**src/rtl/pb_debouncer.sv**
```systemverilog
// -----------------------------------------------------------------------------
// pb_debouncer
//
// Conditions a raw, bouncing pushbutton into a clean level for the one-pulse
// stage. The button is first brought into the clk domain by a two-flop
// synchroniser. Every level change is then qualified by a four-state FSM with a
// stability counter. pb_db only changes after the synchronised input has held
// the new level for STABLE_CYCLES consecutive qualifying cycles.
//
// Parameters:
//   STABLE_CYCLES - qualifying cycles needed to accept a change (>= 1)
//   CNT_W         - qualification counter width, 2**CNT_W > STABLE_CYCLES
//
// Ports:
//   clk        in   system clock, rising edge
//   rst        in   asynchronous active-high reset
//   pb_raw     in   raw pushbutton, asynchronous to clk, may bounce
//   pb_db      out  debounced level (HIGH or HIGH_QUAL)
//   pb_busy    out  level change under qualification (LOW_QUAL or HIGH_QUAL)
//   dbg_state  out  current FSM state encoding, for debug and checkers
//   dbg_cnt    out  current qualification count, for debug and checkers
// -----------------------------------------------------------------------------
module pb_debouncer #(
    parameter int STABLE_CYCLES = 16,
    parameter int CNT_W         = 20
) (
    input  logic             clk,
    input  logic             rst,
    input  logic             pb_raw,
    output logic             pb_db,
    output logic             pb_busy,
    output logic [1:0]       dbg_state,
    output logic [CNT_W-1:0] dbg_cnt
);

    // The counter must be able to hold STABLE_CYCLES-1 without wrapping.
    generate
        if (STABLE_CYCLES < 1 || (CNT_W < 31 && (2 ** CNT_W) <= STABLE_CYCLES)) begin : g_bad_params
            $error("pb_debouncer: need STABLE_CYCLES >= 1 and 2**CNT_W > STABLE_CYCLES");
        end
    endgenerate

    localparam logic [1:0] ST_LOW       = 2'b00;
    localparam logic [1:0] ST_LOW_QUAL  = 2'b01;
    localparam logic [1:0] ST_HIGH      = 2'b10;
    localparam logic [1:0] ST_HIGH_QUAL = 2'b11;

    localparam logic [CNT_W-1:0] CNT_LAST = CNT_W'(STABLE_CYCLES - 1);
    localparam logic [CNT_W-1:0] CNT_ONE  = CNT_W'(1);

    logic             sync1;
    logic             sync2;
    logic             pb_sync;
    logic [1:0]       state;
    logic [1:0]       state_nxt;
    logic [CNT_W-1:0] cnt;
    logic [CNT_W-1:0] cnt_nxt;

    // Two-flop synchroniser; only sync2 is consumed downstream.
    always_ff @(posedge clk or posedge rst) begin
        if (rst) begin
            sync1 <= 1'b0;
            sync2 <= 1'b0;
        end else begin
            sync1 <= pb_raw;
            sync2 <= sync1;
        end
    end

    assign pb_sync = sync2;

    // Next-state logic. The counter restarts from zero on every state change,
    // so an aborted attempt never leaves a partial count behind.
    always_comb begin
        state_nxt = state;
        cnt_nxt   = '0;
        case (state)
            ST_LOW: begin
                if (pb_sync) begin
                    state_nxt = ST_LOW_QUAL;
                end
            end
            ST_LOW_QUAL: begin
                if (!pb_sync) begin
                    state_nxt = ST_LOW;
                end else if (cnt == CNT_LAST) begin
                    state_nxt = ST_HIGH;
                end else begin
                    cnt_nxt = cnt + CNT_ONE;
                end
            end
            ST_HIGH: begin
                if (!pb_sync) begin
                    state_nxt = ST_HIGH_QUAL;
                end
            end
            ST_HIGH_QUAL: begin
                if (pb_sync) begin
                    state_nxt = ST_HIGH;
                end else if (cnt == CNT_LAST) begin
                    state_nxt = ST_LOW;
                end else begin
                    cnt_nxt = cnt + CNT_ONE;
                end
            end
            default: begin
                state_nxt = ST_LOW;
            end
        endcase
    end

    always_ff @(posedge clk or posedge rst) begin
        if (rst) begin
            state <= ST_LOW;
            cnt   <= '0;
        end else begin
            state <= state_nxt;
            cnt   <= cnt_nxt;
        end
    end

    // Outputs decode registered state only, so they cannot glitch.
    assign pb_db     = (state == ST_HIGH) || (state == ST_HIGH_QUAL);
    assign pb_busy   = (state == ST_LOW_QUAL) || (state == ST_HIGH_QUAL);
    assign dbg_state = state;
    assign dbg_cnt   = cnt;

endmodule

```
**config.mk**
```make
export PLATFORM = asap7
export DESIGN_NAME = pb_debouncer
export DESIGN_NICKNAME = d
export VERILOG_FILES = /design/src/rtl/pb_debouncer.sv
export SDC_FILE = /design/constraint.sdc
export NUM_CORES = 1
export LEC_CHECK = 0
export BUFFER_PORTS_ARGS = -buffer_cell BUFx2_ASAP7_75t_R
export CORE_UTILIZATION = 30
export CORNER = TC
export CTS_CLUSTER_DIAMETER = 15
export CTS_CLUSTER_SIZE = 16
export DETAILED_ROUTE_END_ITERATION = 8
export PLACE_DENSITY = 0.6
export SYNTH_ARGS = -nofsm -noshare
export SYNTH_HDL_FRONTEND = slang
export SYNTH_SLANG_ARGS = --single-unit
```
**constraint.sdc**
```tcl
# times in ps, capacitances in fF
create_clock -name clk -period 489 [get_ports clk]
set_clock_uncertainty 20 [all_clocks]
set_input_delay 122.25 -clock clk [delete_from_list [all_inputs] [get_ports clk]]
set_output_delay 122.25 -clock clk [all_outputs]
set_load 2 [all_outputs]
```
==> results.yml, run 1 <==
critical_path:
  cp-end-kind: "flop"
  cp_top_family: "simple AND/OR/NAND/NOR gates"
  critPathSlowestCell: "OR4x1"
  worstSetupPathType: "reg2reg"
  start_kind: "flop"
  crit_fanout: 15
  cp.arrival_ps: 361
  max_stage_delay_ps: 90
  cp_data_required_time_ps: 502
  path_cells: "OR5x1 > OR4x1 > OAI21x1 > OA211x2"
  cp_num_buf_inv: 0
  ff2ff_path_depth: 4
  worstSetupPathDepth: 4
placed_design:
  routabilityCongestion: 0.489
  dp_cells: 227
  dpl-instance-area_sq_um: 22.4
  pre_cts_slack_ps: 151
  dpl.hpwl_um: 230
  io_buffers: 26
clock_tree:
  cts_buffers: 3
  clock_path_buffers: 2
  numClockSinks: 24
  cts_tree: "built"
  htree_levels: 1
  clkLatencyLatePin_ps: 50
  root_buffer: "BUFx2"
  path_clk_slew_ps: 41
  post-cts-setup-buffer-count: 0
  cts_resized: 0
  hold_buffers: 0
layout:
  drive_above_1_share: 0.324
  area_delta_synth_final_pct: 20.7
  antennaDiodeCount: 0
  final_cell_mix: "BUFx2, INVx1, DFFASRHQNx1, TIEHIx1, NAND2x1"
  nFillCells: 325
  finalNetCount: 177
  fin_area_sq_um: 22.8
  layoutNonFillerInstCount: 231
  post-route-util: 0.369
  final_common_cell: "BUFx2"
pwr:
  power.density_nw_per_um2: 3100
  irDropWorstVdd_mv: 0.818
  p_leak_nw: 16.8
sta:
  rsz0062_at_grt: "no"
  finalSetupViolations: 0
  fmax_ghz: 2.87
  min_period_ps: 348
  tns_ps: 0
  worst_pin_slew_ps: 203
  fin_crit_sh: 0.712
  drv_slew: 0
  fin_ws_ps: 141
  maxSlewHeadroom: 0.366
  hold_viol: 0
drt:
  dr.pass1.iters: 3
  drc_errors: 0
  initialDrtViolationCount: 66
  wl_per_cell_um: 1.33
  vias_per_cell: 5.52
  ant_nets: 0
  vias: 1275
  wirelength_um: 307
logic_synthesis:
  synth-seq-cells: 24
  postSynthAreaPerCell_sq_um: 0.146
  ys.warnings.count: 1
  ys_seq_area_frac: 0.481
  syn_inst: 129
  syn_area_sq_um: 18.9
  ys_types: 24
status:
  outcome: "finished clean"
die:
  dieHeight_um: 9.94
  dieArea_sq_um: 98.7
  core_sq_um: 61.7
  dieWidth_um: 9.94
  ios: 27
  initial_core_util: 0.306
  rows: 29
global_route:
  grt_start_max_net_pins: 25
  grt_pass1_wl_um: 498
  grt-ovfl-total: 0
  gr-usage-all-layers: 0.0387
  grt_pass1_vias: 1111
hold_path:
  hp-class: "reg2reg"
  worstHoldPathCells: 1
flow_run:
  maxCapViolCount: 0
[sequential cells by signal (all words and copies together) (netlist names)]
signal     count
dbg_cnt       20
dbg_state      2
sync1          1
pb_sync        1
[cells by family after synthesis]
family | after synthesis | share of synthesized area
and+or+nand+nor | 47 | 0.250
buffers and inverters | 34 | 0.115
DFF | 24 | 0.481
AOI/OAI and AO/OA | 18 | 0.109
xor gates and xnor gates | 5 | 0.0424
other | 1 | 0.00231
[final timing paths]
kind / startpoint / endpoint / slack [ps]
max: dbg_cnt[0] / dbg_cnt[14] / 141
min: sync1 / pb_sync / 24
max reg2reg: dbg_cnt[0] / dbg_cnt[14] / 141
min reg2reg: sync1 / pb_sync / 24
max in group asynchronous: rst / dbg_cnt[15] / 316
min in group asynchronous: rst / sync1 / 96
[cells in the mapped netlist, drive strengths merged]
cell type  number  area [sq um]
NAND2          10         0.875
NOR3            1         0.160
AO21            1        0.0875
OR5             5         0.583
OR4             6         0.612
OA211           7         0.816
AND2            4         0.525
OR3             6         0.525
OR2             2         0.175
DFFASRHQN      24          9.10
AND3           11          1.06
TIEHI           1        0.0437
BUF             9          1.08
XOR2            2         0.321
AND4            2         0.204
INV            25          1.09
OA21            1         0.102
XNOR2           3         0.481
OAI21           9          1.05
[layout make-up]
cell class	instances	area [sq um]	share of cell area
inverter	25	1.09	0.0480
multi-input combinational	70	7.58	0.332
tie	24	1.05	0.0460
sequential	24	9.10	0.399
tap	58	1.69	0.0742
clock buffer	4	0.394	0.0173
timing repair buffer	26	1.90	0.0831
[stage by stage]
stage	hold slack, ps	total power [mW]
6_report	24.4	0.0706
5_1_grt	26.4	0.0729
4_1_cts	24.8	0.0710
3_5_place_dp	27.3	0.0413
3_3_place_gp	26.7	0.0413
2_1_floorplan	26.6	0.0407
[power by group]
group / switching [mW] / internal [mW]
clock network: 0.0174 / 0.0132
logic: 0.00422 / 0.00151
registers: 0.000693 / 0.0336
[routing by layer]
metal  vias up  wire length (um)  GRT usage
M1         489                 -          -
M2         687               132     0.0925
M3          79               132     0.0651
M4          20                30     0.0182
M5           0                12     0.0160
M6           0                 0          0
M7           -                 0          0
Note: power is estimated with default switching activity, not from simulation.
==> inputs of run 2 (changes only) <==
- clock period: 489 -> 330 ps (I/O delays scaled with it)
==> run 2 against run 1 <==
Net effect: sequential power rose by 48%; non-clock buffer count rose by 9; critical path type unchanged; clock power rose by 48%; cell count rose by 3.9%; critical endpoint is now dbg_cnt[11]; final area rose by 3.5%; count of clock-buffer cells in the layout did not move; sequential share of layout area fell by 1.3 points; via count rose by 3.1%; sequential cell count did not move; register-to-register slack got worse by 130 ps.
==> results.yml, run 2 (same netlist as run 1, synthesis figures left out) <==
status:
  outcome: "finished clean"
clock_tree:
  post-cts-setup-buffer-count: 0
  clkLatencyLatePin_ps: 49
  cts_tree: "built"
  htree_levels: 1
  clock_path_buffers: 2
  path_clk_slew_ps: 42
  root_buffer: "BUFx2"
  cts_resized: 0
  cts_buffers: 3
  hold_buffers: 0
  numClockSinks: 24
critical_path:
  timing.rr.end: "dbg_cnt[11]"
  cp.arrival_ps: 333
  r2r_setup_slack_ps: 11
  cp_data_required_time_ps: 344
  worstReg2RegStart: "dbg_cnt[3]"
  ff2ff_path_depth: 5
  start_kind: "flop"
  crit_fanout: 15
  cp-startpoint: "dbg_cnt[3]"
  cp-endpoint: "dbg_cnt[11]"
  cp-end-kind: "flop"
  worstSetupPathType: "reg2reg"
sta:
  tns_ps: 0
  finalSetupViolations: 0
  fin_crit_sh: 0.966
  min_period_ps: 319
  drv_slew: 0
  fmax_ghz: 3.14
  hold_viol: 0
  rsz0062_at_grt: "no"
  worst_pin_slew_ps: 122
  timing.hold.ws_ps: 4.93
  maxSlewHeadroom: 0.620
drt:
  wl_per_cell_um: 1.37
  ant_nets: 0
  initialDrtViolationCount: 27
  vias_per_cell: 5.48
  wirelength_um: 329
  drc_errors: 0
  vias: 1315
  dr.pass1.iters: 4
global_route:
  gr-usage-all-layers: 0.0427
  grt_start_max_net_pins: 16
  grt-ovfl-total: 0
  grt_pass1_wl_um: 551
  grt_pass1_vias: 1251
pwr:
  p_switching_mw: 0.0333
  p_leak_nw: 18.4
  irDropWorstVdd_mv: 1.22
  p_clk_frac: 0.430
  power.density_nw_per_um2: 4470
  seqPwrFrac: 0.479
  switching_share: 0.315
  p_int_mw: 0.0723
  totalPowerFinal_mw: 0.106
  p_comb_frac: 0.091
placed_design:
  routabilityCongestion: 0.521
  io_buffers: 26
  dpl.hpwl_um: 256
layout:
  largest_reg_flops: 20
  finalNetCount: 186
  final_cell_mix: "BUFx2, INVx1, DFFASRHQNx1, TIEHIx1, NAND2x1"
  final_common_cell: "BUFx2"
  antennaDiodeCount: 0
  drive_above_1_share: 0.357
  area_delta_synth_final_pct: 24.8
  nFillCells: 324
die:
  initial_core_util: 0.306
  rows: 29
  core_sq_um: 61.7
  dieArea_sq_um: 98.7
  ios: 27
  dieWidth_um: 9.94
  dieHeight_um: 9.94
flow_run:
  maxCapViolCount: 0
hold_path:
  hp-class: "in2reg"
==> run 2: changes by cell type in the layout (fill, tap and decap cells not counted), sizes merged <==
cell | before | now
BUF | 30 | 39
==> run 2: cell type report <==
cell class / instances / area [sq um] / area share
multi-input combinational: 70 / 7.58 / 0.321
tie: 24 / 1.05 / 0.0445
sequential: 24 / 9.10 / 0.386
clock buffer: 4 / 0.394 / 0.0167
tap: 58 / 1.69 / 0.0717
inverter: 25 / 1.09 / 0.0464
timing repair buffer: 35 / 2.68 / 0.114
==> run 2: critical path: stages (launching register included) <==
cell         delay, ps
DFFASRHQNx1         79
OR5x1               76
OR4x1               45
BUFx3               33
NAND2x1             18
AND3x2              29
==> run 2: metrics by stage <==
stage	instance area (sq um)	setup WS (ps)	util	cells
3_3_place_gp	23.2	24.2	0.376	236
4_1_cts	23.6	10.7	0.382	240
5_1_grt	23.6	1.55	0.382	240
3_5_place_dp	23.2	18.2	0.376	236
6_report	23.6	11.3	0.382	240
2_1_floorplan	19.9	26.9	-	152
==> run 2: routing by layer <==
| layer | track usage | vias to the layer above | routed length (um) |
|---|---|---|---|
| M1 | - | 507 | - |
| M2 | 0.101 | 718 | 138 |
| M3 | 0.0756 | 77 | 146 |
| M4 | 0.0207 | 13 | 35 |
| M5 | 0.0129 | 0 | 9 |
| M6 | 0 | 0 | 0 |
| M7 | 0 | - | 0 |
==> run 2: power groups by stage <==
| stage | logic [mW] | clock network (mW) | registers (mW) |
|---|---|---|---|
| floorplan | 0.00779 | 0 | 0.0526 |
| global placement | 0.00959 | 0 | 0.0525 |
| detailed placement | 0.00962 | 0 | 0.0525 |
| CTS | 0.00962 | 0.0464 | 0.0506 |
| global route | 0.0103 | 0.0487 | 0.0506 |
| finish | 0.00955 | 0.0454 | 0.0506 |
==> run 2: worst min-delay path by stage <==
stage	cells past startpoint	to	slack, ps	from
after CTS	1	sync1	4	pb_raw
after global routing	1	sync1	0.8	pb_raw
after detailed placement	1	pb_sync	27	sync1
after global placement	1	pb_sync	27	sync1
after floorplan	1	pb_sync	27	sync1
final	1	sync1	5	pb_raw
==> inputs of run 3 (changes only) <==
--- a/config.mk
+++ b/config.mk
@@ -8,3 +8,3 @@
 export BUFFER_PORTS_ARGS = -buffer_cell BUFx2_ASAP7_75t_R
-export CORE_UTILIZATION = 30
+export CORE_UTILIZATION = 35
 export CORNER = TC
@@ -13,3 +13,3 @@
 export DETAILED_ROUTE_END_ITERATION = 8
-export PLACE_DENSITY = 0.6
+export PLACE_DENSITY = 0.66
 export SYNTH_ARGS = -nofsm -noshare
--- a/constraint.sdc
+++ b/constraint.sdc
@@ -5,2 +5,2 @@
 set_output_delay 82.5 -clock clk [all_outputs]
-set_load 2 [all_outputs]
+set_load 0.5 [all_outputs]
==> run 3 against run 2 <==
Net effect: sequential power is essentially flat; final area down 1.5%; critical path depth unchanged; maximum frequency about the same; total power shrank 12%; combinational power decreased by 5.4%; highest routed layer unchanged; die area shrank 12%.
==> results.yml, run 3 (same netlist as run 1, synthesis figures left out) <==
status:
  outcome: "finished clean"
layout:
  antennaDiodeCount: 0
  final_cell_mix: "BUFx2, INVx1, DFFASRHQNx1, TIEHIx1, NAND2x1"
  largest_reg_flops: 20
  fin_area_sq_um: 23.2
  post-route-util: 0.454
  finalNetCount: 186
  final_common_cell: "BUFx2"
  drive_above_1_share: 0.354
  area_delta_synth_final_pct: 23.0
die:
  initial_core_util: 0.369
  dieWidth_um: 9.35
  dieHeight_um: 9.35
  rows: 26
  dieArea_sq_um: 87.4
  ios: 27
  core_sq_um: 51.2
drt:
  wl_m2_um: 133
  wirelength_um: 305
  vias_per_cell: 5.54
  dr.pass1.iters: 3
  wl_per_cell_um: 1.31
  dr_wl_m3_um: 134
  initialDrtViolationCount: 19
  wl_m4_um: 28
  ant_nets: 0
  drc_errors: 0
  vias: 1291
global_route:
  grt-ovfl-total: 0
  grt_pass1_vias: 1148
  gr-usage-all-layers: 0.0441
  grt_pass1_wl_um: 496
  grt_start_max_net_pins: 25
clock_tree:
  cts_tree: "built"
  hold_buffers: 0
  cts_resized: 0
  post-cts-setup-buffer-count: 0
  path_clk_slew_ps: 36
  clkLatencyLatePin_ps: 48
  root_buffer: "BUFx2"
  clock_path_buffers: 2
  cts_buffers: 3
  htree_levels: 1
  numClockSinks: 24
flow_run:
  maxCapViolCount: 0
critical_path:
  worstReg2RegStart: "dbg_cnt[3]"
  cp.arrival_ps: 331
  cp-endpoint: "dbg_cnt[19]"
  timing.rr.end: "dbg_cnt[19]"
  r2r_setup_slack_ps: 11
  cp-startpoint: "dbg_cnt[3]"
  ff2ff_path_depth: 5
  worstSetupPathType: "reg2reg"
  start_kind: "flop"
  crit_fanout: 15
  cp_data_required_time_ps: 343
  cp-end-kind: "flop"
hold_path:
  hp-class: "in2reg"
  worstHoldPathCells: 1
  hold_start: "pb_raw"
placed_design:
  routabilityCongestion: 0.492
  dpl.hpwl_um: 236
  io_buffers: 26
  dpl-instance-area_sq_um: 23.0
sta:
  maxSlewHeadroom: 0.761
  tns_ps: 0
  fin_crit_sh: 0.966
  worst_pin_slew_ps: 76.4
  fmax_ghz: 3.14
  hold_viol: 0
  drv_slew: 0
  min_period_ps: 319
  finalSetupViolations: 0
  rsz0062_at_grt: "no"
pwr:
  power.density_nw_per_um2: 4000
  p_leak_nw: 18.2
  irDropWorstVdd_mv: 1.24
## run 3: cell count changes in the layout (fill, tap and decap cells not counted), sizes merged
cell / previous run / this run
BUF: 39 / 38
## run 3: worst min-delay path by stage
stage,to,slack (ps)
finish,sync1,9
global route,sync1,4
CTS,sync1,7
detailed placement,pb_sync,28
global placement,pb_sync,27
floorplan,pb_sync,27
## run 3: cell type report
class                   count  area, sq um
well taps                  52         1.52
tie cells                  24         1.05
repair buffers             35         2.68
inverters                  25         1.09
flip-flops and latches     24         9.10
fillers                   302         27.9
multi-input cells          70         7.58
clock buffers               3        0.219
## run 3: power by group
part | leakage [nW] | switching (mW) | internal, mW
logic | 14.5 | 0.00610 | 0.00292
registers | 3.50 | 0.000804 | 0.0498
clock network | 0.205 | 0.0239 | 0.00956
## run 3: metrics by stage
stage	hold slack, ps	instances	setup WS (ps)	power (mW)
detailed placement	27.5	230	19.3	0.0616
CTS	6.80	233	13.3	0.0944
floorplan	26.6	152	26.9	0.0599
global placement	26.9	230	24.2	0.0616
finish	9.07	233	11.4	0.0931
global route	4.36	233	2.86	0.0966
## run 3: per-layer routing
layer | vias to the layer above | GRT usage | part of all wire
M1 | 506 | - | -
M2 | 717 | 0.102 | 0.44
M3 | 54 | 0.0799 | 0.44
M4 | 14 | 0.0202 | 0.092
M5 | 0 | 0.0142 | 0.030
M6 | 0 | 0 | 0
M7 | - | 0 | 0
## run 3: worst max-delay path, cell delays in order, from the launching register on
cell and delay, ps:
DFFASRHQNx1 77, OR5x1 76, OR4x1 46, BUFx3 33
OAI21x1 19, AND3x2 29
